$ cat src/rtl/latch_bank_pkg.sv
// Shared definitions for the latch bank: default geometry, the summing FSM
// state encoding and the width rule for the channel sum.
package latch_bank_pkg;

  localparam int unsigned DefaultDataW = 4;
  localparam int unsigned DefaultNumCh = 2;

  typedef enum logic [1:0] {
    StIdle,
    StAccum,
    StDone
  } sum_state_e;

  // Enough headroom that adding NUM_CH full-scale channels never overflows.
  function automatic int unsigned sum_width(input int unsigned data_w,
                                            input int unsigned num_ch);
    return data_w + $clog2(num_ch);
  endfunction

endpackage

$ cat src/rtl/latch_bank_save_sync.sv
// One save strobe: two-flop synchroniser followed by a falling-edge detector.
// All flops come out of reset at 1 (button released), so a strobe that is
// high at reset release never looks like a press.
module save_sync
  import latch_bank_pkg::*;
(
  input  logic clk_i,
  input  logic reset_i,
  input  logic save_n_i,
  output logic fall_o
);

  logic sync1_q;
  logic sync2_q;
  logic prev_q;

  // Synchronise the raw strobe and keep a one-cycle-old copy for edge detection.
  always_ff @(posedge clk_i) begin
    if (reset_i) begin
      sync1_q <= 1'b1;
      sync2_q <= 1'b1;
      prev_q  <= 1'b1;
    end else begin
      sync1_q <= save_n_i;
      sync2_q <= sync1_q;
      prev_q  <= sync2_q;
    end
  end

  // High for exactly one cycle per high-to-low transition, however long the press.
  assign fall_o = prev_q & ~sync2_q;

endmodule

$ cat src/rtl/latch_bank.sv
// Bank of NUM_CH data latches, each loaded from a shared bus by its own
// asynchronous active-low save strobe. Optional summing engine enabled by
// defining LATCH_BANK_SUM_EN; without it sum, sum_valid and busy read 0.
module latch_bank
  import latch_bank_pkg::*;
#(
  parameter int unsigned DATA_W = DefaultDataW,
  parameter int unsigned NUM_CH = DefaultNumCh,
  localparam int unsigned SUM_W = sum_width(DATA_W, NUM_CH)
) (
  input  logic                     clk,
  input  logic                     reset,
  input  logic [NUM_CH-1:0]        save_n,
  input  logic [DATA_W-1:0]        data_in,
  output logic [NUM_CH*DATA_W-1:0] q,
  output logic [SUM_W-1:0]         sum,
  output logic                     sum_valid,
  output logic                     busy
);

  logic [NUM_CH-1:0] fall;
  logic              capture;
  logic [DATA_W-1:0] q_q [NUM_CH];

  for (genvar g = 0; g < NUM_CH; g++) begin : gen_ch
    save_sync u_save_sync (
      .clk_i    (clk),
      .reset_i  (reset),
      .save_n_i (save_n[g]),
      .fall_o   (fall[g])
    );

    assign q[g*DATA_W +: DATA_W] = q_q[g];
  end

  assign capture = |fall;

  // Load every channel whose strobe fell this cycle; hold otherwise.
  always_ff @(posedge clk) begin
    if (reset) begin
      for (int i = 0; i < NUM_CH; i++) begin
        q_q[i] <= '0;
      end
    end else begin
      for (int i = 0; i < NUM_CH; i++) begin
        if (fall[i]) begin
          q_q[i] <= data_in;
        end
      end
    end
  end

`ifdef LATCH_BANK_SUM_EN

  localparam int unsigned IdxW = $clog2(NUM_CH);

  sum_state_e        state_q, state_d;
  logic [SUM_W-1:0]  acc_q, acc_d;
  logic [SUM_W-1:0]  sum_q, sum_d;
  logic [IdxW-1:0]   idx_q, idx_d;
  logic              pending_q, pending_d;
  logic              valid_q, valid_d;
  logic [SUM_W-1:0]  chan_val;

  assign chan_val = SUM_W'(q_q[idx_q]);

  // Sequential pass over the channels; captures during a pass are remembered
  // and trigger one full re-run so the final sum reflects the latest q.
  always_comb begin
    state_d   = state_q;
    acc_d     = acc_q;
    idx_d     = idx_q;
    pending_d = pending_q;
    sum_d     = sum_q;
    valid_d   = 1'b0;
    unique case (state_q)
      StIdle: begin
        if (capture) begin
          state_d = StAccum;
          acc_d   = '0;
          idx_d   = '0;
        end
      end
      StAccum: begin
        acc_d = acc_q + chan_val;
        idx_d = idx_q + 1'b1;
        if (capture) begin
          pending_d = 1'b1;
        end
        if (idx_q == IdxW'(NUM_CH - 1)) begin
          state_d = StDone;
        end
      end
      StDone: begin
        sum_d   = acc_q;
        valid_d = 1'b1;
        if (pending_q || capture) begin
          state_d   = StAccum;
          acc_d     = '0;
          idx_d     = '0;
          pending_d = 1'b0;
        end else begin
          state_d = StIdle;
        end
      end
      default: state_d = StIdle;
    endcase
  end

  // FSM and datapath registers; reset discards any pass in flight.
  always_ff @(posedge clk) begin
    if (reset) begin
      state_q   <= StIdle;
      acc_q     <= '0;
      idx_q     <= '0;
      pending_q <= 1'b0;
      sum_q     <= '0;
      valid_q   <= 1'b0;
    end else begin
      state_q   <= state_d;
      acc_q     <= acc_d;
      idx_q     <= idx_d;
      pending_q <= pending_d;
      sum_q     <= sum_d;
      valid_q   <= valid_d;
    end
  end

  assign sum       = sum_q;
  assign sum_valid = valid_q;
  assign busy      = (state_q != StIdle);

`else

  assign sum       = '0;
  assign sum_valid = 1'b0;
  assign busy      = 1'b0;

`endif

endmodule

$ cat config.mk
export PLATFORM = ihp-sg13g2
export DESIGN_NAME = latch_bank
export DESIGN_NICKNAME = d
export VERILOG_FILES = /design/src/rtl/latch_bank_pkg.sv /design/src/rtl/latch_bank_save_sync.sv /design/src/rtl/latch_bank.sv
export SDC_FILE = /design/constraint.sdc
export NUM_CORES = 1
export LEC_CHECK = 0
export BUFFER_PORTS_ARGS = -buffer_cell sg13g2_buf_1
export CORE_AREA = 20 20 83 86
export DETAILED_ROUTE_END_ITERATION = 16
export DIE_AREA = 0 0 103 106
export PLACE_DENSITY_LB_ADDON = 0.2
export SLEW_MARGIN = 0
export SYNTH_ARGS = -nofsm -noshare
export SYNTH_HDL_FRONTEND = slang
export SYNTH_SLANG_ARGS = --single-unit
$ cat constraint.sdc
create_clock -name clk -period 1.55 [get_ports clk]
set_input_delay 0.155 -clock clk [delete_from_list [all_inputs] [get_ports clk]]
set_output_delay 0.155 -clock clk [all_outputs]
set_load 0.005 [all_outputs]
# Word level (Yosys, flattened, before mapping)
# Memories as Yosys holds them, arrays and structs flattened.
# Index checks and enable logic that the tools add are counted.
[classes]
muxes = 10
bitwise_logic = 6
[ops]
columns = ["operator", "count"]
rows = [
  ["$mux 1", 8],
  ["$mux 4", 2],
  ["$and 1x1->1", 2],
  ["$not 1->1", 2],
  ["$or 1x1->1", 2],
]
[totals]
reg_bits = 6
mem_bits_rw = 8
input_bits = 8
out_inout_bits = 15
mem_count = 1
[memory_table]
columns = ["memory", "depth", "width", "rd", "rd_clocked_by_memory_dff", "write_ports", "line", "rtl"]
rows = [
  ["q_q", 2, 4, 2, 0, 2, "latch_bank.sv:23", "logic [DATA_W-1:0] q_q [NUM_CH];"],
]

# Depth between registers and ports, before layout
# Gate-level depths: netlist of run 1.
[depth]
word_depth = 6
depth_mapped = 4

# Hierarchy
# From an unflattened synthesis of run 1, not the netlist that was laid out.
[unflattened]
hier_cells = 57
area_unflattened_um2 = 1041.5
[by_module_without_submodules]
columns = ["mod", "n_inst", "cells_per_inst", "area_per_inst_um2", "seq_area_each_um2"]
rows = [
  ["latch_bank", 1, 41, 660.4, 391.9],
  ["save_sync", 2, 8, 190.5, 147.0],
]

# Least setup slack after synthesis of run 1
# OpenSTA, ideal clock, no wires.
[synth_timing]
path_type = "reg-to-reg"
from = "register gen_ch[0].u_save_sync.prev_q"
to = "memory q_q[0][0] in the netlist's numbering"
setup_ns = 0.122
arrival_time_ns = 0.466
required_time_ns = 1.428
setup_slack_ns = 0.963
stages_incl_launch_ff = 3
path_buffers = 0
period_less_slack_ns = 0.587
cell_sequence = "dfrbpq_1 > nor2b_2 > mux2_1"
[synth_lines]
columns = ["element", "line", "rtl"]
rows = [
  ["start: declaration", "latch_bank_save_sync.sv:15", "logic prev_q;"],
  ["start signal: assignment", "latch_bank_save_sync.sv:26", "prev_q <= sync2_q;"],
  ["end: declaration", "latch_bank.sv:23", ""],
]

==> results of run 1 <==
==> worst min-delay path by stage <==
stage	startpoint	end	slack [ps]	depth (start not counted)
global route	save_n[0]	gen_ch[0].u_save_sync.sync1_q	120	2
global placement	gen_ch[1].u_save_sync.sync1_q	gen_ch[1].u_save_sync.sync2_q	270	1
finish	save_n[1]	gen_ch[1].u_save_sync.sync1_q	140	2
floorplan	save_n[0]	gen_ch[0].u_save_sync.sync1_q	260	1
detailed placement	gen_ch[1].u_save_sync.sync1_q	gen_ch[1].u_save_sync.sync2_q	270	1
CTS	save_n[1]	gen_ch[1].u_save_sync.sync1_q	130	2
==> per-stage QoR <==
stage	setup slack, ps	power [mW]	std cells	utilization (%)	cell area [um^2]
floorplan	962.6	0.5295	72	-	1288
global placement	730.0	0.5339	80	34.81	1314
detailed placement	721.7	0.5334	80	34.81	1314
CTS	906.9	0.6389	83	35.53	1341
global route	877.4	0.6536	83	35.53	1341
finish	917.8	0.6327	83	35.53	1341
==> state kept, by name (all words and copies together), names as in the netlist <==
name / flops
q_q: 8
gen_ch.u_save_sync.sync2_q: 2
gen_ch.u_save_sync.sync1_q: 2
gen_ch.u_save_sync.prev_q: 2
==> logic make-up after synthesis <==
kind of cell | share of synthesized area [%]
multiplexers | 12.62
flip-flops | 59.62
AND/OR/NAND/NOR | 17.98
buffers and inverters | 8.517
other | 1.262
==> cell usage in the layout (no fill, tap or decap) <==
cell / count
sg13g2_or2_2: 1
sg13g2_or2_1: 5
sg13g2_nand2b_2: 1
sg13g2_mux2_1: 8
sg13g2_nor2b_2: 5
sg13g2_buf_2: 3
sg13g2_nor2b_1: 8
sg13g2_tiehi: 14
sg13g2_dfrbpq_1: 14
sg13g2_buf_1: 17
sg13g2_tielo: 7
==> report_power, final <==
| part | internal [mW] | total (mW) | switching (mW) |
|---|---|---|---|
| clock | 0.0390 | 0.109 | 0.0696 |
| sequential | 0.482 | 0.485 | 0.00291 |
| combinational | 0.0199 | 0.0385 | 0.0186 |
==> cell type report <==
class	count	area, um^2	area share (%)
flip-flops and latches	14	685.8	51.15
repair buffers	17	123.4	9.202
clock buffers	3	27.22	2.030
multi-input cells	28	352.0	26.25
tie cells	21	152.4	11.37
==> per-layer routing <==
layer   vias to the layer above  track usage, %  part of all wire (%)
Metal1                      210               -                     -
Metal2                      144           5.563                    51
Metal3                        3           4.279                    48
Metal4                        0               0                  0.59
Metal5                        -               0                     0
==> Yosys cell counts (all sizes together) <==
library cell  number
dfrbpq            14
buf                9
nand2b             1
tielo              1
mux2               8
nor2b             13
tiehi              1
or2                6
==> results.toml, run 1 <==
[status]
outcome = "finished, final reports clean"

[final_layout]
layout-drive-gt1-share_pct = 12.05
nets = 93
fillers = 253
area_growth_pct = 16.56
antenna-diode-count = 0

[setup_path]
reg_to_reg_critical_path_startpoint = "gen_ch[0].u_save_sync.prev_q"
crit_buf_inv = 0
critPathLaunchType = "flip-flop"
crit_path_max_incr_delay_ps = 190
crit_chain = "nor2b_2 -> mux2_1"
critPathRequiredTime_ps = 1620
worst_r2r_endpoint = "q_q[0][2]"
path_class = "reg2reg"
cell_family_with_most_cp_delay = "flip-flops"
timing.reg2reg.worst_path_depth = 2
ff2ff_setup_slack_ps = 920
worst_setup_path_startpoint = "gen_ch[0].u_save_sync.prev_q"
setup.worst_path.end = "q_q[0][2]"
worstSetupPathDepth = 2
critical_path_peak_fanout = 4
cp-end-kind = "flip-flop"
timing.critical_path.arrival_ps = 700
slowest_stage = "sg13g2_dfrbpq_1"

[cts]
cts_resized = 0
clock_buffers_created_by_tritoncts = 3
max-clock-path-buffers = 2
cts_tree = "built"
clock_sink_count = 14
clk_transition_reported_paths_ps = 70
cts.hold.buffers_added = 0
cts_root_buf = "sg13g2_buf_2"
clkLatencyLatePin_ps = 170
cts_post_setup_buffers_inserted = 0
cts.htree.levels = 1

[drt]
routed-wl-metal3_um = 817
wl_metal4_um = 10
drt-metal2-wl_um = 858
vias = 357
detailedRoute.firstPassIterationCount = 2
dr.first_iter.drc_count = 29
drc = 0
totalWireLength_mm = 1.686
ant_nets = 0
wire_per_inst_um = 20.31
via_per_inst = 4.301

[die]
tap_cells = 0
die_h_um = 106
die_area_um2 = 10920
io_pins = 23
placeableCoreArea_um2 = 3774
die_w_um = 103
start_util_pct = 30.48
rows = 16

[global_route]
grt_first_pass_wirelength_mm = 2.736
grt_max_degree = 9
grt_pass1_vias = 428
grt_overflow_total = 0
grt.total_usage_pct = 2.418
grt_antenna_before_repair = 0

[logic_synthesis]
seq_total_area_yosys_pct = 59.62
top_area_cell_type_share_of_the_netlist_area_pct = 59.62
postSynthAreaPerCell_um2 = 21.70
ys_seq_elements = 14
synth_area_leader_cell = "sg13g2_dfrbpq_1"
synth_area_leaders = "sg13g2_dfrbpq_1 (60%), sg13g2_mux2_1 (13%), sg13g2_nor2b_1 (6.3%), sg13g2_nor2b_2 (5.5%), sg13g2_buf_1 (4.4%)"
syn_inst = 53
synth.cell_area_um2 = 1150
count_of_unique_library_cells_instantiated_by_yosys = 11
synth_warnings = 1

[placed_design]
hpwlAfterDp_mm = 1.417
gp_congestion = 0.4832
port-buffer-count = 15

[timing]
final.period_utilization_pct = 40.79
slew-limit-headroom_pct = 93.56
setup-violations-final = 0
number_of_endpoints_with_negative_hold_slack_in_the_final_report = 0
fin_tns_setup_ps = 0
finalClockSkew_ps = 0.9570
final_period_minus_worst_setup_slack_ps = 632.2
hold_ws_ps = 139.6
max_slew.worst_pin.slew_ps = 161.6
number_of_max_fanout_violations_in_the_final_report = 0
timing.final.max_slew_violations = 0
fmax_mhz = 1582
unrepaired_setup_endpoints_after_global_routing = "no"

[hold_path]
hold_class = "in2reg"

[power_and_ir_drop]
leakagePower_nw = 154.2
power.density_cell_area_nw_per_um2 = 471.8
ir_worst_vdd_uv = 3220

[flow_run]
max_cap_violations = 0
(Power assumes the default switching activity.)
==> inputs of run 2 (changes only) <==
--- a/config.mk
+++ b/config.mk
@@ -5,6 +5,7 @@
 export SDC_FILE = /design/constraint.sdc
 export NUM_CORES = 1
 export LEC_CHECK = 0
+export ABC_AREA = 1
 export BUFFER_PORTS_ARGS = -buffer_cell sg13g2_buf_1
 export CORE_AREA = 20 20 83 86
 export DETAILED_ROUTE_END_ITERATION = 16
==> constraint.sdc (replaced) <==
create_clock -name clk -period 0.8 [get_ports clk]
set_input_delay 0.08 -clock clk [delete_from_list [all_inputs] [get_ports clk]]
set_output_delay 0.08 -clock clk [all_outputs]
set_load 0.005 [all_outputs]
==> run 2 against run 1 <==
Compared with the run above: global-route usage increased by 0.096 points; routed wire length increased by 7.8%; non-clock buffer count increased by 1; final cell count increased by 9.6%; sequential power increased by 94%; via count increased by 14%; die area unchanged; count of clock-buffer cells in the layout unchanged; first-iteration DRC count decreased by 90%; area after synthesis decreased by 1.3%; worst setup slack got worse by 730 ps; largest cell class unchanged.
==> results.toml, run 2 <==
[final_layout]
register_with_the_highest_flop_count = "q_q"
antenna-diode-count = 0
layout-drive-gt1-share_pct = 7.692
largest_register_ff_count = 8
area_growth_pct = 18.85
design_area_um2 = 1350
most_common_library_cell_in_the_layout_ignoring_fill_and_taps = "sg13g2_buf_1"
nets = 101
final_cell_mix = "sg13g2_buf_1 (17), sg13g2_dfrbpq_1 (14), sg13g2_tiehi (14), sg13g2_nand2_1 (12)"

[power_and_ir_drop]
leakagePower_nw = 154.3
power.density_cell_area_nw_per_um2 = 909.3
ir_worst_vdd_uv = 9402

[setup_path]
critPathLaunchType = "flip-flop"
reg_to_reg_critical_path_startpoint = "gen_ch[1].u_save_sync.sync2_q"
path_class = "reg2reg"
critical_path_peak_fanout = 6
critPathRequiredTime_ps = 870
cp-end-kind = "flip-flop"
timing.critical_path.arrival_ps = 670
worst_setup_path_startpoint = "gen_ch[1].u_save_sync.sync2_q"

[timing]
finalClockSkew_ps = 0.09144
number_of_endpoints_with_negative_hold_slack_in_the_final_report = 0
max_slew.worst_pin.slew_ps = 106.7
timing.final.max_slew_violations = 0
fmax_mhz = 1644
fin_tns_setup_ps = 0
final.period_utilization_pct = 76.01
number_of_max_fanout_violations_in_the_final_report = 0
unrepaired_setup_endpoints_after_global_routing = "no"
final_period_minus_worst_setup_slack_ps = 608.1
setup-violations-final = 0
slew-limit-headroom_pct = 95.75

[drt]
vias = 407
dr.first_iter.drc_count = 3
via_per_inst = 4.473
totalWireLength_mm = 1.817
detailedRoute.firstPassIterationCount = 2
ant_nets = 0
drc = 0
wire_per_inst_um = 19.97

[placed_design]
hpwlAfterDp_mm = 1.496
port-buffer-count = 15
placed_cell_area_um2 = 1323
gp_congestion = 0.5134

[die]
rows = 16
die_h_um = 106
placeableCoreArea_um2 = 3774
tap_cells = 0
die_area_um2 = 10920
start_util_pct = 30.10
die_w_um = 103
io_pins = 23

[cts]
clk_transition_reported_paths_ps = 80
cts_post_setup_buffers_inserted = 0
cts_resized = 0
max-clock-path-buffers = 2
cts.htree.levels = 1
cts_root_buf = "sg13g2_buf_2"
clock_sink_count = 14
clkLatencyLatePin_ps = 170
clock_buffers_created_by_tritoncts = 3
cts.hold.buffers_added = 0
cts_tree = "built"

[hold_path]
timing.hold.worst.start = "save_n[0]"
hold_class = "in2reg"

[logic_synthesis]
postSynthAreaPerCell_um2 = 18.93
top_area_cell_type_share_of_the_netlist_area_pct = 60.38
ys_seq_elements = 14
yosys-top-cells-count = "sg13g2_dfrbpq_1 (14), sg13g2_nand2_1 (12), sg13g2_nand3_1 (8), sg13g2_nand4_1 (8), sg13g2_buf_1 (7)"
synth_flop_cell = "sg13g2_dfrbpq_1"
synth_area_leaders = "sg13g2_dfrbpq_1 (60%), sg13g2_nand2_1 (7.7%), sg13g2_nand4_1 (7.7%), sg13g2_nand3_1 (6.4%), sg13g2_inv_8 (4.8%)"
synth_area_leader_cell = "sg13g2_dfrbpq_1"
count_of_unique_library_cells_instantiated_by_yosys = 10
yosysMostFrequentCell = "sg13g2_dfrbpq_1"
synth_warnings = 1
seq_total_area_yosys_pct = 60.38
synth.cell_area_um2 = 1136
syn_inst = 60

[flow_run]
max_cap_violations = 0

[global_route]
globalRoute.busiestLayer = "Metal2"
metal2_track_utilization_from_global_routing_pct = 6.161
grt_max_degree = 9
grt_overflow_total = 0
global_route.usage.metal4_pct = 0
grt.total_usage_pct = 2.514
grtUsagemetal3_pct = 4.180
grt_pass1_vias = 468
grt_antenna_before_repair = 0
grt_first_pass_wirelength_mm = 2.851

[status]
outcome = "finished, final reports clean"
## run 2: metrics by stage
step	std cells	hold slack, ps	utilization [%]	power (mW)	setup slack, ps
finish	91	48.38	35.77	1.227	191.9
global route	91	42.96	35.77	1.269	127.1
CTS	91	43.42	35.77	1.234	185.5
detailed placement	88	239.4	35.05	1.031	159.6
global placement	88	234.7	35.05	1.031	170.7
floorplan	79	176.8	-	1.014	263.7
## run 2: final timing paths
kind | endpoint | slack [ps] | cells after the start
min | gen_ch[0].u_save_sync.sync1_q | 50 | 2
min reg2reg | gen_ch[0].u_save_sync.sync2_q | 290 | 1
max | q_q[0][6] | 190 | 4
max reg2reg | q_q[0][6] | 190 | 4
## run 2: worst max-delay path, stage by stage (launching register included)
cell and delay (ps):
sg13g2_dfrbpq_1 250, sg13g2_inv_8 40, sg13g2_nand2_1 70, sg13g2_nand3_1 90
sg13g2_nand2_1 50
## run 2: cell families (layout without fill, tap and decap cells)
family	Yosys count	after routing	synth area share, %
buf+inv	12	24	13.42
flops	14	14	60.38
simple gates	32	32	24.92
other cells	2	21	1.278
## run 2: area by class of cell
class / count / area [um^2]
fillers: 257 / 2424
tie cells: 21 / 152.4
flip-flops and latches: 14 / 685.8
multi-input cells: 32 / 283.0
inverters: 3 / 54.43
clock buffers: 3 / 27.22
repair buffers: 18 / 147.0
## run 2: report_power, final
part           internal (mW)  switching, mW
Sequential             0.934        0.00921
Combinational         0.0271         0.0409
Clock                 0.0758          0.141
Total                   1.04          0.191
## run 2: per-layer routing
metal | vias up | routed length (um)
Metal1 | 245 | -
Metal2 | 162 | 953
Metal3 | 0 | 864
Metal4 | 0 | 0
Metal5 | - | 0
